## src/rtl/dma_controller_pkg.sv

```systemverilog
// Shared constants and types for the block-move DMA controller.
// Holds the word/block geometry and the FSM state encodings.
package dma_controller_pkg;

  localparam int WORD_SIZE      = 16;
  localparam int DEVICE_BIT_LEN = 2;
  localparam int BLOCK_WORDS    = 4;
  localparam int BLOCK_BITS     = WORD_SIZE * BLOCK_WORDS;

  localparam logic [DEVICE_BIT_LEN-1:0] DEVICE_IDLE_OFFSET = 2'd3;
  localparam logic [DEVICE_BIT_LEN-1:0] LAST_WORD          = 2'(BLOCK_WORDS - 1);

  typedef logic [BLOCK_WORDS-1:0][WORD_SIZE-1:0] block_t;

  typedef enum logic [2:0] {
    S_IDLE  = 3'd0,
    S_REQ   = 3'd1,
    S_LOAD  = 3'd2,
    S_WRITE = 3'd3,
    S_DONE  = 3'd4
  } state_t;

endpackage

```

## src/rtl/dma_controller_if.sv

```systemverilog
// CPU command, bus arbitration, device and memory signals of the DMA controller.
// master = controller side, slave = CPU/device/memory side.
interface dma_controller_if;
  import dma_controller_pkg::*;

  logic                      cmd_valid;
  logic [WORD_SIZE-1:0]      cmd_addr;
  logic [DEVICE_BIT_LEN-1:0] cmd_blocks;
  logic                      br;
  logic                      bg;
  logic [DEVICE_BIT_LEN-1:0] dev_offset;
  logic [BLOCK_BITS-1:0]     dev_data;
  logic                      mem_write;
  logic [WORD_SIZE-1:0]      mem_addr;
  logic [WORD_SIZE-1:0]      mem_wdata;
  logic                      mem_ack;
  logic                      busy;
  logic                      done_int;

  modport master (
    input  cmd_valid, cmd_addr, cmd_blocks, bg, dev_data, mem_ack,
    output br, dev_offset, mem_write, mem_addr, mem_wdata, busy, done_int
  );

  modport slave (
    output cmd_valid, cmd_addr, cmd_blocks, bg, dev_data, mem_ack,
    input  br, dev_offset, mem_write, mem_addr, mem_wdata, busy, done_int
  );

endinterface

```

## src/rtl/dma_controller.sv

```systemverilog
// Moves 1..3 four-word device blocks into memory while holding the CPU bus.
// Outputs are decoded from registered state so reset forces them in the same cycle.
module dma_controller
  import dma_controller_pkg::*;
(
  input  logic             clk,
  input  logic             reset_n,
  dma_controller_if.master bus
);

  state_t                    state_q, state_d;
  logic [WORD_SIZE-1:0]      base_q, base_d;
  logic [DEVICE_BIT_LEN-1:0] nblk_q, nblk_d;
  logic [DEVICE_BIT_LEN-1:0] blk_q, blk_d;
  logic [DEVICE_BIT_LEN-1:0] word_q, word_d;
  block_t                    buf_q, buf_d;

  always_ff @(posedge clk or negedge reset_n) begin
    if (!reset_n) begin
      state_q <= S_IDLE;
      base_q  <= '0;
      nblk_q  <= '0;
      blk_q   <= '0;
      word_q  <= '0;
      buf_q   <= '0;
    end else begin
      state_q <= state_d;
      base_q  <= base_d;
      nblk_q  <= nblk_d;
      blk_q   <= blk_d;
      word_q  <= word_d;
      buf_q   <= buf_d;
    end
  end

  // Every LOAD/WRITE transition is gated by bg, so a dropped grant freezes the transfer.
  always_comb begin
    state_d = state_q;
    base_d  = base_q;
    nblk_d  = nblk_q;
    blk_d   = blk_q;
    word_d  = word_q;
    buf_d   = buf_q;
    case (state_q)
      S_IDLE: begin
        if (bus.cmd_valid && bus.cmd_blocks != '0) begin
          base_d  = bus.cmd_addr;
          nblk_d  = bus.cmd_blocks;
          blk_d   = '0;
          word_d  = '0;
          state_d = S_REQ;
        end
      end
      S_REQ: begin
        if (bus.bg) state_d = S_LOAD;
      end
      S_LOAD: begin
        if (bus.bg) begin
          buf_d   = bus.dev_data;
          state_d = S_WRITE;
        end
      end
      S_WRITE: begin
        if (bus.bg && bus.mem_ack) begin
          word_d = word_q + 1'b1;
          if (word_q == LAST_WORD) begin
            if (blk_q == nblk_q - 1'b1) begin
              state_d = S_DONE;
            end else begin
              blk_d   = blk_q + 1'b1;
              state_d = S_LOAD;
            end
          end
        end
      end
      S_DONE:  state_d = S_IDLE;
      default: state_d = S_IDLE;
    endcase
  end

  assign bus.br         = (state_q == S_REQ) || (state_q == S_LOAD) || (state_q == S_WRITE);
  assign bus.busy       = (state_q != S_IDLE);
  assign bus.done_int   = (state_q == S_DONE);
  assign bus.dev_offset = ((state_q == S_LOAD) || (state_q == S_WRITE)) ? blk_q : DEVICE_IDLE_OFFSET;
  assign bus.mem_write  = (state_q == S_WRITE) && bus.bg;
  // {block, word} is exactly 4*block + word; the 16-bit add wraps naturally.
  assign bus.mem_addr   = base_q + WORD_SIZE'({blk_q, word_q});
  assign bus.mem_wdata  = buf_q[word_q];

endmodule

```

## src/flat_wrapper.sv

```systemverilog
// flat-port wrapper written by rule: the top's interface ports become plain ports
module dma_controller_flat import dma_controller_pkg::*;
  (clk, reset_n, bus_cmd_valid, bus_cmd_addr, bus_cmd_blocks, bus_bg, bus_dev_data, bus_mem_ack, bus_br, bus_dev_offset, bus_mem_write, bus_mem_addr, bus_mem_wdata, bus_busy, bus_done_int);
  dma_controller_if bus_i ();
  input  logic clk;
  input  logic reset_n;
  input wire logic [$bits(bus_i.cmd_valid)-1:0] bus_cmd_valid;
  input wire logic [$bits(bus_i.cmd_addr)-1:0] bus_cmd_addr;
  input wire logic [$bits(bus_i.cmd_blocks)-1:0] bus_cmd_blocks;
  input wire logic [$bits(bus_i.bg)-1:0] bus_bg;
  input wire logic [$bits(bus_i.dev_data)-1:0] bus_dev_data;
  input wire logic [$bits(bus_i.mem_ack)-1:0] bus_mem_ack;
  output wire logic [$bits(bus_i.br)-1:0] bus_br;
  output wire logic [$bits(bus_i.dev_offset)-1:0] bus_dev_offset;
  output wire logic [$bits(bus_i.mem_write)-1:0] bus_mem_write;
  output wire logic [$bits(bus_i.mem_addr)-1:0] bus_mem_addr;
  output wire logic [$bits(bus_i.mem_wdata)-1:0] bus_mem_wdata;
  output wire logic [$bits(bus_i.busy)-1:0] bus_busy;
  output wire logic [$bits(bus_i.done_int)-1:0] bus_done_int;
  assign bus_i.cmd_valid = bus_cmd_valid;
  assign bus_i.cmd_addr = bus_cmd_addr;
  assign bus_i.cmd_blocks = bus_cmd_blocks;
  assign bus_i.bg = bus_bg;
  assign bus_i.dev_data = bus_dev_data;
  assign bus_i.mem_ack = bus_mem_ack;
  assign bus_br = bus_i.br;
  assign bus_dev_offset = bus_i.dev_offset;
  assign bus_mem_write = bus_i.mem_write;
  assign bus_mem_addr = bus_i.mem_addr;
  assign bus_mem_wdata = bus_i.mem_wdata;
  assign bus_busy = bus_i.busy;
  assign bus_done_int = bus_i.done_int;
  dma_controller u_core (.clk(clk), .reset_n(reset_n), .bus(bus_i));
endmodule
```

## config.mk

```make
export PLATFORM = asap7
export DESIGN_NAME = dma_controller_flat
export DESIGN_NICKNAME = d
export VERILOG_FILES = /design/src/rtl/dma_controller_pkg.sv /design/src/rtl/dma_controller_if.sv /design/src/rtl/dma_controller.sv /design/src/flat_wrapper.sv
export SDC_FILE = /design/constraint.sdc
export NUM_CORES = 1
export LEC_CHECK = 0
export BUFFER_PORTS_ARGS = -buffer_cell BUFx4_ASAP7_75t_R
export CAP_MARGIN = 20
export CORE_MARGIN = 3
export CORE_UTILIZATION = 53
export CORNER = WC
export DETAILED_ROUTE_END_ITERATION = 12
export GPL_ROUTABILITY_DRIVEN = 0
export GPL_TIMING_DRIVEN = 0
export PLACE_DENSITY = 0.75
export SLEW_MARGIN = 40
export SYNTH_ARGS = -nofsm -noshare
export SYNTH_HDL_FRONTEND = slang
export SYNTH_SLANG_ARGS = --single-unit
```

## constraint.sdc

```tcl
# times in ps, capacitances in fF
create_clock -name clk -period 896 [get_ports clk]
set_clock_uncertainty 15 [all_clocks]
set_input_delay 134.4 -clock clk [delete_from_list [all_inputs] [get_ports clk]]
set_output_delay 134.4 -clock clk [all_outputs]
set_load 1 [all_outputs]
```

==> out/qor.yml, run 1 <==
clock_tree:
  cts_root_buf: "BUFx4"
  h-tree-depth: 3
  cts_tree: "built"
  cts_buffers: 9
  cts_sinks: 89
  clockBufferDepth: 2
  clk-insertion-delay-late_ps: 95
  clk_pin_slew_worst_paths_ps: 38
routing:
  drt-m2-wl_microns: 568
  num_vias: 5220
  via_per_inst: 6.50
  wl_m4_microns: 296
  wl_m3_microns: 801
  drt_iter0_drc: 144
  routedWlPerCell_microns: 2.25
  drtPass1Iterations: 4
  wl_microns: 1810
  drtAntennaViolNets: 0
  drcViolationCount: 0
cells_and_area:
  final_area_sq_um: 91.3
  layout-drive-gt1-share: 0.312
  antennaDiodeCount: 0
  final_nets: 805
  area_growth_pct: 31.1
  fill_cells: 710
worst_setup_path:
  cp_top_family: "simple AND/OR/NAND/NOR gates"
  regToRegSetupSlack_ps: 437
  worstSetupEndpointType: "output port"
  cp-start-kind: "flop"
  crit_chain: "BUFx2, OR2x2, INVx1, FAx1, MAJx2, AO211x2, OR5x1, OR5x1, XOR2x2, BUFx4"
  cpMostUsedCell: "OR5x1"
  path_max_fanout: 9
  worstSetupPathType: "flop to output port"
  critPathLaunch: "u_core.word_q[0]"
  worst-path-buf-inv: 3
  critPathRequiredTime_ps: 747
  cpPeakStageDelay_ps: 90
  cp.arrival_ps: 705
  cp_slowest_cell: "OR5x1"
  r2r-start: "u_core.state_q[1]"
sta:
  timing.fmax_mhz: 1170
  setup_viol: 0
  slew_viol_final: 0
  min_period_ps: 854
  worst_pin_slew_ps: 138
  hold_viol: 0
  grt_setup_unrepaired: "no"
  finalWorstSetupSlack_ps: 41.9
  setup_tns_ps: 0
  slew_headroom: 0.569
  fin_crit_sh: 0.953
power_and_ir_drop:
  power_frac_clock: 0.108
  p_sw_uw: 209
  seqPwrFrac: 0.340
  p_leak_nw: 880
  powerDensity_nw_per_um2: 6410
  sw_frac_of_total: 0.357
  p_comb_frac: 0.552
  ir_drop_mv: 1.97
  cell_internal_pwr_uw: 376
floorplanning:
  dieArea_sq_um: 305
  die_width_microns: 17.5
  coreArea_sq_um: 126
  die_y_microns: 17.5
  start_util: 0.552
  ios: 125
  num_rows: 41
global_routing:
  grt_usage: 0.0722
  grt_overflow: 0
  grt_max_degree: 36
  grt_pass1_wl_microns: 2740
  grt_pass1_vias: 5038
synth:
  synth_top_area_cell: "DFFASRHQNx1"
  syn_area_sq_um: 69.6
  synth.most_common_cell: "AO21x1"
  syn_area_per_cell_sq_um: 0.141
  yosysTopAreaCellShare: 0.485
  yosysUniqueCellTypes: 29
  ys_warn_count: 1
  synth_commonest_cells: "AO21x1 (119), NOR2x1 (101), DFFASRHQNx1 (89)"
  ys.flop_type: "DFFASRHQNx1"
  synthTopCellsByArea: "DFFASRHQNx1 (48%), AO21x1 (15%), NOR2x1 (13%)"
  ys_seq_area_frac: 0.485
  syn_inst: 492
  synthArstFlopShare: 1.00
  synth_seq_cells: 89
worst_hold_path:
  hold_path_class: "primary input to async pin"
placed_design:
  place_ws_ps: 95.8
  hpwl_microns: 1490
  placed_cell_area_sq_um: 89.2
  port_buffers: 124
outcome:
  status: "finished, final reports clean"
job:
  cap_violations: 0
==> cell type report <==
class	instances	area [sq um]	area share
flip-flops and latches	89	33.7	0.370
multi-input cells	326	31.4	0.344
repair buffers	127	13.4	0.147
tie cells	89	3.89	0.0427
plain buffers	32	2.45	0.0268
well taps	82	2.39	0.0262
clock buffers	15	2.06	0.0225
inverters	43	1.90	0.0208
==> power by group through the flow <==
stage,Sequential [mW],Clock [mW],Combinational (mW)
6_report,0.199,0.0633,0.323
3_3_place_gp,0.201,0,0.320
2_1_floorplan,0.196,0,0.229
4_1_cts,0.199,0.0637,0.326
5_1_grt,0.202,0.0664,0.341
3_5_place_dp,0.201,0,0.325
==> metal layers <==
metal,up-vias,GRT usage
M6,0,0
M3,345,0.131
M5,2,0.0380
M4,84,0.0528
M2,2817,0.137
M7,-,0
M1,1972,-
==> sequential cells by signal, indices dropped and copies added (netlist names) <==
signal          count
u_core.nblk_q       2
u_core.state_q      3
u_core.blk_q        2
u_core.word_q       2
u_core.base_q      16
u_core.buf_q       64
==> path summary, 6_finish.rpt <==
path	depth (start not counted)	endpoint
worst max-delay path	10	bus_mem_addr[15]
worst min register to register	2	u_core.blk_q[0]
worst min-delay path	1	u_core.blk_q[1]
worst max register to register	6	u_core.base_q[0]
min in group clk	2	u_core.base_q[10]
max in group asynchronous	2	u_core.buf_q[53]
==> cell families after synthesis <==
family | after synthesis | synth area share
AO/OA/AOI/OAI | 151 | 0.207
XOR/XNOR | 17 | 0.0392
adder cells (fa/ha/maj) | 4 | 0.00859
buffers and inverters | 76 | 0.0633
flip-flops | 89 | 0.485
other | 1 | 0.000628
AND/OR/NAND/NOR | 154 | 0.196
==> stage by stage <==
| step | cells | hold slack (ps) | power (mW) | util |
|---|---|---|---|---|
| global route | 803 | 3.65 | 0.610 | 0.724 |
| finish | 803 | 10.6 | 0.585 | 0.724 |
| floorplan | 580 | 89.0 | 0.426 | - |
| CTS | 803 | 10.5 | 0.589 | 0.724 |
| global placement | 786 | 94.2 | 0.521 | 0.702 |
| detailed placement | 788 | 95.8 | 0.526 | 0.707 |
==> cells in the final DEF, fill, tap and decap left out, types with 2 or more instances in the layout <==
master,instances
INVx1,42
BUFx2,29
OAI21x1,5
BUFx16f,2
NAND2x1,23
TIEHIx1,89
MAJx2,3
OR3x1,6
OR2x2,5
XOR2x2,14
BUFx3,3
BUFx4,132
OA211x2,16
NOR2x1,101
AO32x1,2
OR5x1,6
AOI21x1,3
BUFx6f,2
AND2x2,7
BUFx10,3
XNOR2x2,3
OAI22x1,2
DFFASRHQNx1,89
BUFx8,3
AND3x1,4
AO21x1,119
==> timing repair <==
action,CTS,global route
setup endpoints to repair,1,1
gates resized for setup,1,0
hold buffers,0,0
cloned,0,0
setup buffers,0,1
hold endpoints to repair,0,0
pin swaps,0,1
(Power assumes the default switching activity.)
==> run 2, diff against run 1 <==
--- a/config.mk
+++ b/config.mk
@@ -8,7 +8,7 @@
 export BUFFER_PORTS_ARGS = -buffer_cell BUFx4_ASAP7_75t_R
 export CAP_MARGIN = 20
 export CORE_MARGIN = 3
-export CORE_UTILIZATION = 53
+export CORE_UTILIZATION = 50
 export CORNER = WC
 export DETAILED_ROUTE_END_ITERATION = 12
 export GPL_ROUTABILITY_DRIVEN = 0
==> constraint.sdc (replaced) <==
# times in ps, capacitances in fF
create_clock -name clk -period 770 [get_ports clk]
set_clock_uncertainty 15 [all_clocks]
set_input_delay 115.5 -clock clk [delete_from_list [all_inputs] [get_ports clk]]
set_output_delay 115.5 -clock clk [all_outputs]
set_load 1 [all_outputs]
==> out/qor.yml, run 2 (synthesized netlist as in run 1, its figures left out) <==
sta:
  whs_ps: 17.1
  setup_viol: 0
  slew_viol_final: 0
  grt_setup_unrepaired: "yes"
  worst_pin_slew_ps: 132
  finalWorstSetupSlack_ps: 7.40
  min_period_ps: 763
  setup_tns_ps: 0
  slew_headroom: 0.588
  timing.fmax_mhz: 1310
  fin_crit_sh: 0.990
  hold_viol: 0
job:
  cap_violations: 0
clock_tree:
  clockBufferDepth: 2
  cts_sinks: 89
  cts_tree: "built"
  cts_buffers: 9
  h-tree-depth: 3
  clk_pin_slew_worst_paths_ps: 39
  clk-insertion-delay-late_ps: 93
  cts_root_buf: "BUFx4"
floorplanning:
  die_y_microns: 17.8
  coreArea_sq_um: 133
  dieArea_sq_um: 317
  start_util: 0.521
  die_width_microns: 17.8
  ios: 125
  num_rows: 42
worst_setup_path:
  crit_chain: "OR2x2, INVx2, FAx1, MAJx2, AO211x2, OR5x1, BUFx3, OR3x1, XOR2x2, BUFx6f"
  rr_worst_depth: 6
  crit_cells: 10
  r2r-end: "u_core.base_q[1]"
  worstSetupEndpointType: "output port"
  cp.arrival_ps: 632
  cp_top_family: "simple AND/OR/NAND/NOR gates"
  worst-path-buf-inv: 3
  cp-start-kind: "flop"
  regToRegSetupSlack_ps: 316
  worstSetupPathType: "flop to output port"
  r2r-start: "u_core.state_q[1]"
  critPathRequiredTime_ps: 640
  path_max_fanout: 3
  cpPeakStageDelay_ps: 100
  cp_slowest_cell: "DFFASRHQNx1"
cells_and_area:
  final_cell_mix: "BUFx4 (128), AO21x1 (119), NOR2x1 (101), DFFASRHQNx1 (89), TIEHIx1 (89)"
  area_growth_pct: 32.4
  final_nets: 818
  fin_util: 0.690
  layout-drive-gt1-share: 0.326
  final_common_cell: "BUFx4"
  largest_reg_flops: 64
  largest-register: "u_core.buf_q"
  reg_top3: "u_core.buf_q (64), u_core.base_q (16), u_core.state_q (3)"
  antennaDiodeCount: 0
routing:
  via_per_inst: 6.31
  routed.top_layer: "M5"
  drtAntennaViolNets: 0
  drtPass1Iterations: 4
  drt_iter0_drc: 126
  num_vias: 5164
  wl_m4_microns: 288
  drcViolationCount: 0
  routedWlPerCell_microns: 2.20
  wl_microns: 1800
  drt-m2-wl_microns: 584
  wl_m3_microns: 788
global_routing:
  grt_overflow: 0
  grt_pass1_wl_microns: 2720
  grt_usage: 0.0683
  grt_max_degree: 29
  grt_pass1_vias: 5037
power_and_ir_drop:
  powerDensity_nw_per_um2: 7300
  p_leak_nw: 894
  ir_drop_mv: 2.32
placed_design:
  place_ws_ps: -8.73
  hpwl_microns: 1490
  port_buffers: 124
worst_hold_path:
  hold_path_class: "primary input to async pin"
outcome:
  status: "finished, final reports clean"
## run 2: changes by cell type in the layout (fill, tap and decap cells not counted), moves of 2 or more
cell / delta
BUFx2: +13
BUFx4: -4
BUFx10: -3
BUFx6f: +3
INVx3: +2
## run 2: how the worst max path moves through the flow
stage / endpoint / from
global placement: bus_mem_addr[15] / u_core.word_q[1]
floorplan: bus_mem_addr[15] / u_core.word_q[1]
finish: bus_mem_addr[13] / u_core.base_q[0]
detailed placement: bus_mem_addr[15] / u_core.word_q[1]
CTS: bus_mem_addr[15] / u_core.word_q[0]
global route: bus_mem_addr[13] / u_core.base_q[0]
## run 2: cell type report
cell class                 count  area (sq um)
tap                           84          2.45
sequential                    89          33.7
inverter                      43          1.92
timing repair buffer         141          14.8
clock inverter                 2         0.160
fill                         727          41.3
clock buffer                  13          1.41
multi-input combinational    326          31.4
buffer                        31          2.38
tie                           89          3.89
## run 2: repair_timing
item,4_1_cts,5_1_grt
setup buffers,6,7
endpoints found under the hold margin,15,0
hold buffers,1,0
resized for setup,10,1
endpoints found under the setup margin,6,6
pin swaps,9,8
cloned,0,0
## run 2: routing by layer
metal,vias up,global-route usage
M1,1998,-
M3,343,0.124
M7,-,0
M4,82,0.0452
M5,0,0.0391
M6,0,0
M2,2741,0.131
## run 2: through the flow
step | power (mW) | area [sq um] | cells
floorplan | 0.495 | 73.5 | 580
global placement | 0.606 | 88.6 | 788
detailed placement | 0.612 | 89.5 | 791
CTS | 0.675 | 91.7 | 812
global route | 0.704 | 92.2 | 818
finish | 0.673 | 92.2 | 818
## run 2: power by group
group          leakage, nW  internal (mW)  switching, mW
Sequential             208          0.184         0.0470
Clock                 25.8         0.0262         0.0342
Combinational          660          0.219          0.162
Total                  894          0.429          0.243
==> run 3, diff against run 2 <==
--- a/config.mk
+++ b/config.mk
@@ -7,6 +7,7 @@
 export LEC_CHECK = 0
 export BUFFER_PORTS_ARGS = -buffer_cell BUFx4_ASAP7_75t_R
 export CAP_MARGIN = 20
+export CORE_ASPECT_RATIO = 0.75
 export CORE_MARGIN = 3
 export CORE_UTILIZATION = 50
 export CORNER = WC
==> out/qor.yml, run 3 (synthesized netlist as in run 1, its figures left out) <==
global_routing:
  grt_usage: 0.0688
  grt_max_degree: 90
  grt_overflow: 0
  grt_pass1_vias: 4866
  grt_pass1_wl_microns: 2740
sta:
  slew_viol_final: 0
  finalWorstSetupSlack_ps: -11.5
  slew_headroom: 0.577
  setup_viol: 1
  fin_crit_sh: 1.01
  hold_viol: 0
  worst_pin_slew_ps: 135
  setup_tns_ps: -11.5
  timing.fmax_mhz: 1280
  grt_setup_unrepaired: "yes"
  min_period_ps: 782
cells_and_area:
  final_nets: 815
  reg_top3: "u_core.buf_q (64), u_core.base_q (16), u_core.state_q (3)"
  largest-register: "u_core.buf_q"
  largest_reg_flops: 64
  final_cell_mix: "BUFx4 (128), AO21x1 (119), NOR2x1 (101), DFFASRHQNx1 (89), TIEHIx1 (89)"
  final_common_cell: "BUFx4"
  layout-drive-gt1-share: 0.321
  area_growth_pct: 31.0
  antennaDiodeCount: 0
routing:
  drcViolationCount: 0
  wl_m4_microns: 278
  wl_m3_microns: 781
  drt-m2-wl_microns: 623
  via_per_inst: 6.65
  drtAntennaViolNets: 0
  drtPass1Iterations: 4
  num_vias: 5326
  routedWlPerCell_microns: 2.31
  drt_iter0_drc: 88
  wl_microns: 1850
floorplanning:
  coreArea_sq_um: 132
  start_util: 0.528
  num_rows: 36
  die_width_microns: 19.6
  dieArea_sq_um: 318
  ios: 125
  die_y_microns: 16.2
worst_setup_path:
  crit_chain: "OR2x2, INVx2, FAx1, MAJx2, AO211x2, OR5x1, OR5x1, XOR2x2, BUFx6f"
  cpPeakStageDelay_ps: 113
  cp_top_family: "simple AND/OR/NAND/NOR gates"
  worstSetupEndpointType: "output port"
  worst-path-buf-inv: 2
  cp_slowest_cell: "DFFASRHQNx1"
  cp.arrival_ps: 651
  cp-start-kind: "flop"
  critPathRequiredTime_ps: 640
  worstSetupPathType: "flop to output port"
  cpMostUsedCell: "OR5x1"
  path_max_fanout: 5
clock_tree:
  cts_buffers: 9
  clockBufferDepth: 2
  cts_sinks: 89
  h-tree-depth: 3
  clk-insertion-delay-late_ps: 93
  clk_pin_slew_worst_paths_ps: 39
  cts_root_buf: "BUFx4"
  cts_tree: "built"
outcome:
  status: "finished with violations"
  violations: "setup timing"
placed_design:
  place_ws_ps: -10.1
  port_buffers: 124
  hpwl_microns: 1480
job:
  cap_violations: 0
power_and_ir_drop:
  p_leak_nw: 882
  powerDensity_nw_per_um2: 7340
  ir_drop_mv: 2.12
worst_hold_path:
  hold_path_class: "primary input to async pin"
==> run 3: metal layers <==
metal | up-vias | share of wire | track usage
M4 | 100 | 0.15 | 0.0441
M2 | 2850 | 0.34 | 0.143
M6 | 0 | 0 | 0
M3 | 386 | 0.42 | 0.119
M5 | 0 | 0.090 | 0.0360
M7 | - | 0 | 0
M1 | 1990 | - | -
==> run 3: worst reg2reg max path, stage delays in order, from the launching register on <==
cell and delay, ps:
DFFASRHQNx1 85, BUFx3 43, AND3x1 56, INVx1 32
NOR2x1 73, BUFx2 77, AO21x1 45
==> run 3: worst paths after layout <==
kind                                   start           endpoint  slack (ps)  cells after the start
max                         u_core.base_q[0]   bus_mem_addr[15]         -12                      9
min                                  reset_n    u_core.buf_q[1]          22                      2
max reg2reg                u_core.state_q[1]  u_core.base_q[10]         317                      6
min reg2reg                  u_core.blk_q[1]    u_core.blk_q[1]          94                      2
max in group asynchronous            reset_n    u_core.buf_q[3]         574                      4
min in group clk             bus_dev_data[2]    u_core.buf_q[2]          43                      2
==> run 3: final cells by class <==
cell class	instances	area [sq um]
fillers	744	40.6
flip-flops and latches	89	33.7
multi-input cells	326	31.4
repair buffers	138	14.4
tie cells	89	3.89
plain buffers	31	2.38
well taps	72	2.10
inverters	43	1.92
clock buffers	10	1.09
clock inverters	3	0.233
==> run 3: where the power goes <==
| group | switching [mW] | internal [mW] |
|---|---|---|
| sequential | 0.0479 | 0.184 |
| clock | 0.0335 | 0.0213 |
| combinational | 0.163 | 0.218 |
==> run 3: per-stage QoR <==
step	std cells	total power, mW	instance area [sq um]	hold slack (ps)	utilization
after CTS	795	0.670	90.3	28.1	0.685
after global placement	776	0.606	88.2	94.3	0.670
after floorplan	580	0.495	73.5	72.3	-
after global routing	801	0.697	91.2	17.0	0.692
final	801	0.669	91.2	22.3	0.692
after detailed placement	776	0.611	88.3	94.2	0.670
==> run 3: repair_timing <==
item,in CTS,in global routing
setup buffers,7,4
hold buffers,0,1
hold endpoints to repair,0,15
gates resized for setup,10,2
pin swaps,7,6
setup endpoints to repair,6,6
